===== config.mk =====
export PLATFORM = ihp-sg13g2
export DESIGN_NAME = shift_seq_ctrl
export DESIGN_NICKNAME = d
export VERILOG_FILES = /design/src/rtl/shift_seq_ctrl.sv
export SDC_FILE = /design/constraint.sdc
export NUM_CORES = 1
export LEC_CHECK = 0
export BUFFER_PORTS_ARGS = -buffer_cell sg13g2_buf_1
export CAP_MARGIN = 20
export CELL_PAD_IN_SITES_DETAIL_PLACEMENT = 1
export CELL_PAD_IN_SITES_GLOBAL_PLACEMENT = 1
export CORE_MARGIN = 20
export CORE_UTILIZATION = 25
export DETAILED_ROUTE_END_ITERATION = 16
export GPL_ROUTABILITY_DRIVEN = 0
export GPL_TIMING_DRIVEN = 0
export PLACE_DENSITY_LB_ADDON = 0.1
export SYNTH_ARGS = -nofsm -noshare
export SYNTH_HDL_FRONTEND = slang
export SYNTH_SLANG_ARGS = --single-unit
export TNS_END_PERCENT = 50

===== constraint.sdc =====
create_clock -name clk -period 1.6 [get_ports clk]
set_input_delay 0.16 -clock clk [delete_from_list [all_inputs] [get_ports clk]]
set_output_delay 0.16 -clock clk [all_outputs]
set_load 0.02 [all_outputs]

===== src/rtl/shift_seq_ctrl.sv =====
// shift_seq_ctrl: multi-cycle log-shifter sequencer for SLL/SRL/SRA.
// One power-of-two stage is applied per clock, so every operation spends
// exactly SW cycles in SHIFT no matter what the shift amount is.
module shift_seq_ctrl #(
  parameter int N  = 32,
  parameter int SW = $clog2(N)
) (
  input  logic          clk,
  input  logic          rst,
  input  logic          flush,
  input  logic          in_valid,
  output logic          in_ready,
  input  logic [1:0]    op,
  input  logic [N-1:0]  a,
  input  logic [SW-1:0] shamt,
  output logic          out_valid,
  input  logic          out_ready,
  output logic [N-1:0]  result,
  output logic          busy
);

  typedef enum logic [1:0] {
    IDLE  = 2'd0,
    SHIFT = 2'd1,
    DONE  = 2'd2
  } state_t;

  state_t        r_state;
  state_t        w_next;
  logic [SW-1:0] r_cnt;
  logic [N-1:0]  r_data;
  logic [1:0]    r_op;
  logic [SW-1:0] r_shamt;
  logic          r_fill;

  logic          w_accept;
  logic          w_last;
  logic          w_sel;
  logic [N-1:0]  w_stage;

  assign w_accept = (r_state == IDLE) && in_valid && !flush;
  assign w_last   = (r_cnt == SW'(SW - 1));
  // Bit k of the latched amount, selected without a narrow index expression.
  assign w_sel    = |(r_shamt & (SW'(1) << r_cnt));

  // Outputs are decoded from state or taken straight from registers.
  assign in_ready  = (r_state == IDLE);
  assign out_valid = (r_state == DONE);
  assign busy      = (r_state != IDLE);
  assign result    = r_data;

  // State register.
  always_ff @(posedge clk) begin
    if (rst) r_state <= IDLE;
    else     r_state <= w_next;
  end

  // Next-state decode; flush returns to IDLE from anywhere.
  always_comb begin
    w_next = r_state;
    if (flush) begin
      w_next = IDLE;
    end else begin
      unique case (r_state)
        IDLE:    if (w_accept) w_next = SHIFT;
        SHIFT:   if (w_last) w_next = DONE;
        DONE:    if (out_ready) w_next = IDLE;
        default: w_next = IDLE;
      endcase
    end
  end

  // One shifter stage: shift by 2^cnt when the matching amount bit is set.
  // Right shifts OR in the fill bit captured from the original operand.
  always_comb begin
    w_stage = r_data;
    for (int unsigned k = 0; k < SW; k++) begin
      if (w_sel && (r_cnt == k[SW-1:0])) begin
        if (r_op == 2'b00)
          w_stage = r_data << (2 ** k);
        else
          w_stage = (r_data >> (2 ** k)) | ({N{r_fill}} << (N - (2 ** k)));
      end
    end
  end

  // Operand capture, per-stage data update and stage counter.
  always_ff @(posedge clk) begin
    if (rst) begin
      r_cnt   <= '0;
      r_data  <= '0;
      r_op    <= '0;
      r_shamt <= '0;
      r_fill  <= 1'b0;
    end else if (flush) begin
      r_cnt <= '0;
    end else begin
      unique case (r_state)
        IDLE: begin
          if (w_accept) begin
            r_data  <= a;
            r_op    <= op;
            r_shamt <= shamt;
            r_fill  <= (op == 2'b10) && a[N-1];
            r_cnt   <= '0;
          end
        end
        SHIFT: begin
          r_data <= w_stage;
          r_cnt  <= w_last ? '0 : r_cnt + 1'b1;
        end
        default: ;
      endcase
    end
  end

endmodule


== After elaboration in Yosys (flattened, before gate mapping) ==
Index checks and enable logic that the tools add are counted.

* Memories kept: 0
* Input bits: 44
* Output and inout bits: 35
* RAM bits: 0
* Memory bits (read-only): 0
* Latch bits: 0
* Register bits: 47
* Word-level logic and storage cells: 65

* Eq/ne operators: 11
* Order comparisons: 0
* $mul: 0
* Bitwise logic cells: 7
* Shift operators: 1
* Divide/modulo/power cells: 0
* Multiplexer cells: 19
* Add/subtract/negate cells: 1
* Reduce and logical (&&, ||, !) cells: 20

{| class="wikitable"
|+ Operators by type and width
! operator !! count
|-
| $mux 32 || 11
|-
| $pmux 32 s2 || 1
|-
| $or 16x32->32 || 1
|-
| $or 24x32->32 || 1
|-
| $or 28x32->32 || 1
|-
| $or 30x32->32 || 1
|-
| $or 31x32->32 || 1
|-
| $eq 5x2->1 const B || 2
|-
| $mux 5 || 2
|-
| $pmux 5 s2 || 1
|-
| $logic_and 1x1->1 || 8
|-
| $mux 2 || 3
|-
| $ne 6x6->1 const B || 1
|-
| $pmux 2 s3 || 1
|-
| $reduce_and 3->1 || 2
|-
| $add 5x1->5 const B || 1
|-
| $and 5x5->5 || 1
|-
| $eq 5x1->1 const B || 1
|-
| $eq 5x3->1 const B || 1
|-
| $logic_not 5->1 || 1
|-
| $reduce_or 5->1 || 1
|-
| $shl 1x5->5 const A || 1
|-
| $eq 2x2->1 const B || 2
|-
| $logic_not 2->1 || 2
|-
| 9 further kinds || 11
|}

== Depth between registers and ports, before layout ==
Gate-level depths: netlist (run 1).

* Depth in word-level cells: 10
* Gate-level depth with buffers: 10
* Gate-level depth less buffers: 6

== Least setup slack after synthesis (run 1) ==
Ideal clock, no wire load.

* Path type: register -> register
* From: reg r_cnt[1]
* To: reg r_data[4] (netlist: result[4])
* Slack: 0.344 ns
* Required time: 1.483 ns
* Stages on the path, launching flop included: 10
* Clock period less this slack: 1.256 ns
* Arrival: 1.140 ns
* Cells stage by stage: dfrbpq_1 buf_8 nor4_2 nand3_1 buf_4 buf_8 mux4_1 nand2_1 a22oi_1 a21o_1

* Longest elaborated chain between the ends: 9
* Elaborated cells between the ends (all ways): 20
* Those cells by class: 5 x eq/ne; 1 x shift; 5 x mux; 1 x bitwise; 8 x reduce/logical

{| class="wikitable"
|+ Ends and longest elaborated chain
! what !! line !! source
|-
| from (decl) || 30 || <nowiki>logic [SW-1:0] r_cnt;</nowiki>
|-
| from (signal assigned) || 110 || <nowiki>r_cnt <= w_last ? '0 : r_cnt + 1'b1;</nowiki>
|-
| $shl 1x5->5 || 44 || <nowiki>assign w_sel = |(r_shamt & (SW'(1) << r_cnt));</nowiki>
|-
| $and 5x5->5 || 44 ||
|-
| $reduce_or 5->1 || 44 ||
|-
| $logic_and 1x1->1 || 78 || <nowiki>if (w_sel && (r_cnt == k[SW-1:0])) begin</nowiki>
|-
| $mux 32 (4 in a row) || 78 ||
|-
| $pmux 32 s2 || 98 || <nowiki>unique case (r_state)</nowiki>
|-
| to (signal assigned) || 109 || <nowiki>r_data <= w_stage;</nowiki>
|-
| to (decl) || 31 || <nowiki>logic [N-1:0] r_data;</nowiki>
|}

Parallel ways exist; a longest one is shown, timed or not.
A chain may end at the register's enable or synchronous reset.

== Worst setup path in the final report (run 1) ==
* From: reg r_cnt[0]
* To: reg r_data[15] (netlist: result[15])

The elaborated chain is that of the path after synthesis.

==> run_results.csv, run 1 <==
group,metric,value,unit
final_layout,final_util,33.50,%
global_route,grt_first_pass_wirelength,47.64,mm
die,start_util,25.67,%
synth,yosys_warnings,1,
worst_setup_path,reg2reg_from,"r_cnt[0]$_SDFFE_PP0P_",
worst_setup_path,worstSetupPathType,"reg -> reg",
clock_network,cts.path.max_buffers,2,
routing,wl_metal4,2.634,mm
power_and_ir_drop,combPwrFrac,17.7,%
hold_path,min_delay_path_depth,3,
timing,hold_viol_final,0,
hold_path,holdPathEnd,"r_shamt[4]$_SDFFE_PP0P_",
worst_setup_path,cp-end-kind,"flip-flop",
timing,period_minus_slack,1.569,ns
routing,drt_pass1_iterations,5,
timing,slew_headroom,87.40,%
power_and_ir_drop,power.total,2992,uW
timing,slew_violations,0,
synth,synth_cells,614,
worst_setup_path,reg2reg_slack,0.03,ns
global_route,overflow,0,
clock_network,cts_root_buf,"buf_8",
worst_setup_path,worstRegToRegCells,10,
power_and_ir_drop,p_leak,1.257,uW
final_layout,final_area,0.01037,sq mm
routing,vias_per_cell,6.785,
routing,wl_metal2,15.59,mm
global_route,track_usage,9.165,%
synth,synth_seq_cells,47,
global_route,grt_max_degree,9,
worst_setup_path,reg2reg_to,"result[15]$_SDFFE_PP0P_",
routing,postRouteWirelength,33.06,mm
power_and_ir_drop,vdd_drop_max,6.716,mV
synth,avgSynthCellArea,12.95,sq um
timing,totalNegativeSetupSlack,0,ns
die,die_x,218.3,um
die,ios,79,
timing,fmax,637.5,MHz
timing,skew,0.002808,ns
synth,synth_most_common_cell,"nand2_1",
worst_setup_path,startpoint_type,"flip-flop",
die,fp.dieH,218.3,um
clock_network,holdBufCountCts,0,
routing,drtIter0Drc,402,
routing,ant_nets,0,
global_route,grt_pass1_vias,5837,
power_and_ir_drop,pwr-share-seq,57.3,%
place,portBuffers,77,
clock_network,htree_num_levels,3,
die,num_rows,46,
routing,dr_wl_metal3,14.56,mm
synth,synth_area_leaders,"dfrbpq_1 29%, nand2_1 7.3%, nand3_1 6.8%",
synth,ys.flop_type,"dfrbpq_1",
timing,tightest_slew,0.3160,ns
final_layout,final_cells,828,
synth,synth_seq_area_share,28.97,%
routing,post_drt_wl_per_cell,39.93,um
synth,syn-cell-area,0.007949,sq mm
die,die_area,0.04766,sq mm
power_and_ir_drop,p_switching,701.6,uW
hold_path,hold_class,"in -> reg",
routing,drc,0,
clock_network,clk_latency,0.19,ns
synth,synth_top_area_share,28.97,%
synth,synth_common_cells,"80 x nand2_1, 60 x nand3_1, 58 x a21oi_1, 47 x dfrbpq_1, 37 x inv_1",
power_and_ir_drop,power.share.clock,25.0,%
clock_network,cts_made_buffers,9,
worst_setup_path,cpPeakStageDelay,0.23,ns
worst_setup_path,required,1.67,ns
die,core,0.03096,sq mm
die,nWellTaps,0,
power_and_ir_drop,sw_frac_of_total,23.45,%
timing,drv_fanout,0,
clock_network,cts_tree,"built",
timing,finalCritPeriodShare,98.04,%
clock_network,clkTransAtPathRegs,0.03,ns
routing,vias,5618,
worst_setup_path,cp_slowest_cell,"and3_1",
synth,yosysUniqueCellTypes,32,
final_layout,layout-drive-gt1-share,14.49,%
place,placedCellCount,789,
status,outcome,"finished clean",
global_route,antenna_found_initial,0,
worst_setup_path,cp.arrival,1.64,ns
worst_setup_path,cp_max_fo,8,
clock_network,cts_sinks,47,
hold_path,hold_start,"shamt[4]",
final_layout,layout.nets,873,
timing,rsz0062_at_grt,"true",
power_and_ir_drop,internal_power,2289,uW
power_and_ir_drop,powerDensity,288.4,mW/mm^2
place,dp_hpwl,27.01,mm
timing,setup_viol,0,
worst_setup_path,cp_cell_sequence,"buf_8 -> buf_8 -> nor2b_1 -> and3_1 -> buf_2 -> buf_4 -> nand3_1 -> nand4_1 -> nand3_1 -> a21o_1",
place,dpl-instance-area,0.009219,sq mm
final_layout,diodes,0,
job,max_cap_violations,0,
final_layout,syn_to_final_growth,30.50,%
synth,yosysTopAreaCell,"dfrbpq_1",
[logic make-up after synthesis]
kind of cell           count (synthesis)  synth area share (%)
AO/OA/AOI/OAI                        162                 22.25
buffers and inverters                101                 10.18
flip-flops                            47                 28.97
multiplexers                          17                 6.643
other                                  1               0.09131
AND/OR/NAND/NOR                      286                 31.87
[layout by cell type, fill, tap and decap left out, drive strengths merged, types with 30 or more instances in the layout]
master  synthesis  routed
a21oi          59      59
a221oi         35      35
buf            64     231
dfrbpq         47      47
inv            37      38
nand2          80      80
nand3          60      60
nor2           34      34
o21ai          30      30
tiehi           1      47
[layer usage]
layer	up-vias	share of wire, %	global-route usage [%]
Metal2	2635	47	21.70
Metal4	27	8.0	0.8397
Metal5	-	0.85	0.1452
Metal1	2653	-	-
Metal3	303	44	14.79
[worst max-delay path by stage]
stage                                startpoint                       to  depth (start not counted)  slack, ns
after CTS                 r_cnt[0]$_SDFFE_PP0P_  result[30]$_SDFFE_PP0P_                         13      0.001
after global routing      r_cnt[0]$_SDFFE_PP0P_  result[30]$_SDFFE_PP0P_                         10      -0.06
after floorplan           r_cnt[1]$_SDFFE_PP0P_   result[4]$_SDFFE_PP0P_                          9       0.34
after detailed placement  r_cnt[3]$_SDFFE_PP0P_  result[31]$_SDFFE_PP0P_                         12      -0.57
final                     r_cnt[0]$_SDFFE_PP0P_  result[15]$_SDFFE_PP0P_                         10       0.03
after global placement    r_cnt[1]$_SDFFE_PP0P_  result[31]$_SDFFE_PP0P_                         10      -0.05
[worst max-delay path: cells and delay by family, from the launching register on]
kind / cells / cell delay (ns)
buf+inv: 4 / 0.43
compound gates: 1 / 0.14
flops: 1 / 0.19
simple gates: 5 / 0.68
[timing repair]
item / 4_1_cts / 5_1_grt
pin swaps: 19 / 21
endpoints found under the setup margin: 32 / 32
gates resized for setup: 89 / 50
cloned: 0 / 0
setup buffers: 10 / 24
[power groups by stage]
stage / registers (uW) / clock network [uW] / logic, uW
final: 1720 / 747 / 530
after global routing: 1720 / 820 / 580
after CTS: 1710 / 780 / 500
after detailed placement: 1730 / 0 / 471
after global placement: 1730 / 0 / 444
after floorplan: 1730 / 0 / 255
[stage by stage]
| stage | setup WS (ns) | hold slack, ns |
|---|---|---|
| floorplan | 0.3437 | 0.2658 |
| finish | 0.03131 | 0.1411 |
| detailed placement | -0.5692 | 0.2957 |
| global route | -0.05536 | 0.1293 |
| CTS | 0.001359 | 0.1233 |
| global placement | -0.04574 | 0.2910 |
[final cells by class]
| type | instances | area, sq um |
|---|---|---|
| sequential | 47 | 2310 |
| inverter | 37 | 201.4 |
| fill | 2372 | 20590 |
| tie | 47 | 341.1 |
| clock inverter | 1 | 5.443 |
| clock buffer | 9 | 212.3 |
| timing repair buffer | 163 | 1649 |
| buffer | 59 | 722.1 |
| multi-input combinational | 465 | 4932 |
[sequential cells by signal, summed over array words and instances (netlist names)]
register and count:
r_cnt 5, r_fill 1, r_op 2, r_shamt 5
r_state 2, result 32
No activity file was read; power rests on OpenSTA's default activity.
==> run 2, diff against run 1 <==
--- a/config.mk
+++ b/config.mk
@@ -5,7 +5,7 @@
 export SDC_FILE = /design/constraint.sdc
 export NUM_CORES = 1
 export LEC_CHECK = 0
-export BUFFER_PORTS_ARGS = -buffer_cell sg13g2_buf_1
+export BUFFER_PORTS_ARGS = -buffer_cell sg13g2_buf_2
 export CAP_MARGIN = 20
 export CELL_PAD_IN_SITES_DETAIL_PLACEMENT = 1
 export CELL_PAD_IN_SITES_GLOBAL_PLACEMENT = 1
==> run_results.csv, run 2 (same netlist as run 1, synthesis figures left out) <==
group,metric,value,unit
worst_setup_path,worstRegToRegCells,11,
hold_path,hold_class,"in -> reg",
timing,tightest_slew,0.3171,ns
routing,vias_per_cell,6.895,
routing,postRouteWirelength,33.20,mm
final_layout,largest_reg_flops,32,
final_layout,syn_to_final_growth,31.25,%
die,num_rows,46,
global_route,metal3_usage,14.46,%
final_layout,layout.nets,866,
timing,hold_viol_final,0,
die,die_area,0.04766,sq mm
worst_setup_path,cp_cell_sequence,"buf_4 -> buf_8 -> nor2b_2 -> nand3_1 -> buf_4 -> buf_8 -> a21oi_2 -> buf_8 -> a221oi_1 -> nand3_1 -> a221oi_1",
timing,skew,0.006625,ns
global_route,grt_pass1_vias,5835,
job,max_cap_violations,0,
worst_setup_path,reg2reg_to,"result[28]$_SDFFE_PP0P_",
power_and_ir_drop,powerDensity,288.2,mW/mm^2
clock_network,cts_made_buffers,9,
global_route,antenna_found_initial,0,
timing,fin_ws,0.06037,ns
global_route,grt_first_pass_wirelength,47.51,mm
place,portBuffers,77,
global_route,gr-usage-metal2,22.25,%
clock_network,cts.path.max_buffers,2,
timing,slew_headroom,87.35,%
clock_network,htree_num_levels,3,
power_and_ir_drop,p_leak,1.260,uW
worst_setup_path,cpPeakStageDelay,0.22,ns
die,core,0.03096,sq mm
global_route,track_usage,9.145,%
worst_setup_path,crit_end,"result[28]$_SDFFE_PP0P_",
power_and_ir_drop,vdd_drop_max,3.254,mV
final_layout,final_cell_mix,"109 x buf_2, 73 x nand2_1, 61 x buf_1, 60 x nand3_1, 57 x a21oi_1",
worst_setup_path,cp.arrival,1.58,ns
timing,fmax,649.5,MHz
worst_setup_path,required,1.64,ns
routing,drtIter0Drc,399,
place,dpl-instance-area,0.009359,sq mm
worst_setup_path,path_common_cell,"buf_8",
timing,rsz0062_at_grt,"true",
clock_network,clk_latency,0.19,ns
routing,vias,5661,
timing,whs,0.1434,ns
die,ios,79,
place,dp_slack,-0.5586,ns
global_route,overflow,0,
global_route,grt_busiest_layer,"Metal2",
final_layout,layout-drive-gt1-share,23.75,%
routing,drc,0,
clock_network,cts_root_buf,"buf_8",
die,fp.dieH,218.3,um
die,start_util,25.67,%
worst_setup_path,worstSetupPathType,"reg -> reg",
worst_setup_path,cp_slowest_cell,"a221oi_1",
clock_network,cts_tree,"built",
die,nWellTaps,0,
status,outcome,"finished clean",
final_layout,final_area,0.01043,sq mm
worst_setup_path,startpoint_type,"flip-flop",
final_layout,diodes,0,
worst_setup_path,reg2reg_slack,0.06,ns
timing,drv_fanout,0,
worst_setup_path,startpoint,"r_cnt[0]$_SDFFE_PP0P_",
place,dp_hpwl,26.98,mm
final_layout,nFillCells,2365,
routing,post_drt_wl_per_cell,40.43,um
final_layout,final_cells,821,
routing,ant_nets,0,
global_route,grt_max_degree,9,
clock_network,clkTransAtPathRegs,0.03,ns
timing,finalCritPeriodShare,96.23,%
die,die_x,218.3,um
timing,slew_violations,0,
timing,setup_viol,0,
worst_setup_path,cp-end-kind,"flip-flop",
routing,drt_pass1_iterations,4,
worst_setup_path,reg2reg_from,"r_cnt[0]$_SDFFE_PP0P_",
worst_setup_path,cp_max_fo,8,
place,placedCellCount,789,
final_layout,final_common_cell,"buf_2",
clock_network,cts_sinks,47,
timing,period_minus_slack,1.540,ns
global_route,use_metal4,0.8213,%
-- run 2: metrics by stage --
| step | setup TNS (ns) | power (uW) | util [%] |
|---|---|---|---|
| after floorplan | 0 | 1983 | - |
| after global placement | -0.06031 | 2192 | 29.01 |
| after detailed placement | -13.48 | 2220 | 30.22 |
| after CTS | -0.03069 | 3013 | 32.29 |
| after global routing | -0.1332 | 3150 | 33.69 |
| final | 0 | 3007 | 33.69 |
-- run 2: routing by layer --
layer	share of wire [%]	wire (um)
Metal4	8.6	2867
Metal5	0.33	111
Metal3	43	14360
Metal2	48	15860
-- run 2: worst max-delay path, delay by kind of cell, from the launching register on --
kind,cells,cell delay [ns]
buffers and inverters,5,0.51
AOI/OAI and AO/OA,3,0.44
and+or+nand+nor,3,0.26
DFF,1,0.18
-- run 2: repair_timing --
item / CTS / global route
pin swaps: 22 / 25
endpoints found under the setup margin: 32 / 32
hold buffers: 0 / 0
setup buffers: 9 / 18
gates resized for setup: 85 / 50
-- run 2: area by class of cell --
cell class / count / area (sq um) / share of cell area (%)
Clock buffer: 9 / 212.3 / 2.035
Inverter: 37 / 201.4 / 1.930
Timing Repair Buffer: 155 / 1724 / 16.52
Sequential cell: 47 / 2310 / 22.14
Multi-Input combinational cell: 465 / 4928 / 47.23
Clock inverter: 1 / 5.443 / 0.05217
Buffer: 60 / 711.2 / 6.817
Tie cell: 47 / 341.1 / 3.270
-- run 2: how the worst min path moves through the flow --
stage | from | end | slack (ns) | cells past startpoint
floorplan | op[0] | r_op[0]$_SDFFE_PP0P_ | 0.27 | 2
global placement | r_shamt[2]$_SDFFE_PP0P_ | r_shamt[2]$_SDFFE_PP0P_ | 0.29 | 2
detailed placement | r_shamt[3]$_SDFFE_PP0P_ | r_shamt[3]$_SDFFE_PP0P_ | 0.30 | 2
CTS | shamt[4] | r_shamt[4]$_SDFFE_PP0P_ | 0.12 | 3
global route | shamt[4] | r_shamt[4]$_SDFFE_PP0P_ | 0.12 | 3
finish | shamt[4] | r_shamt[4]$_SDFFE_PP0P_ | 0.14 | 3
-- run 2: power breakdown --
group / switching (uW) / total (uW) / internal, uW
registers: 54.5 / 1710 / 1660
clock network: 326 / 743 / 415
logic: 317 / 549 / 232
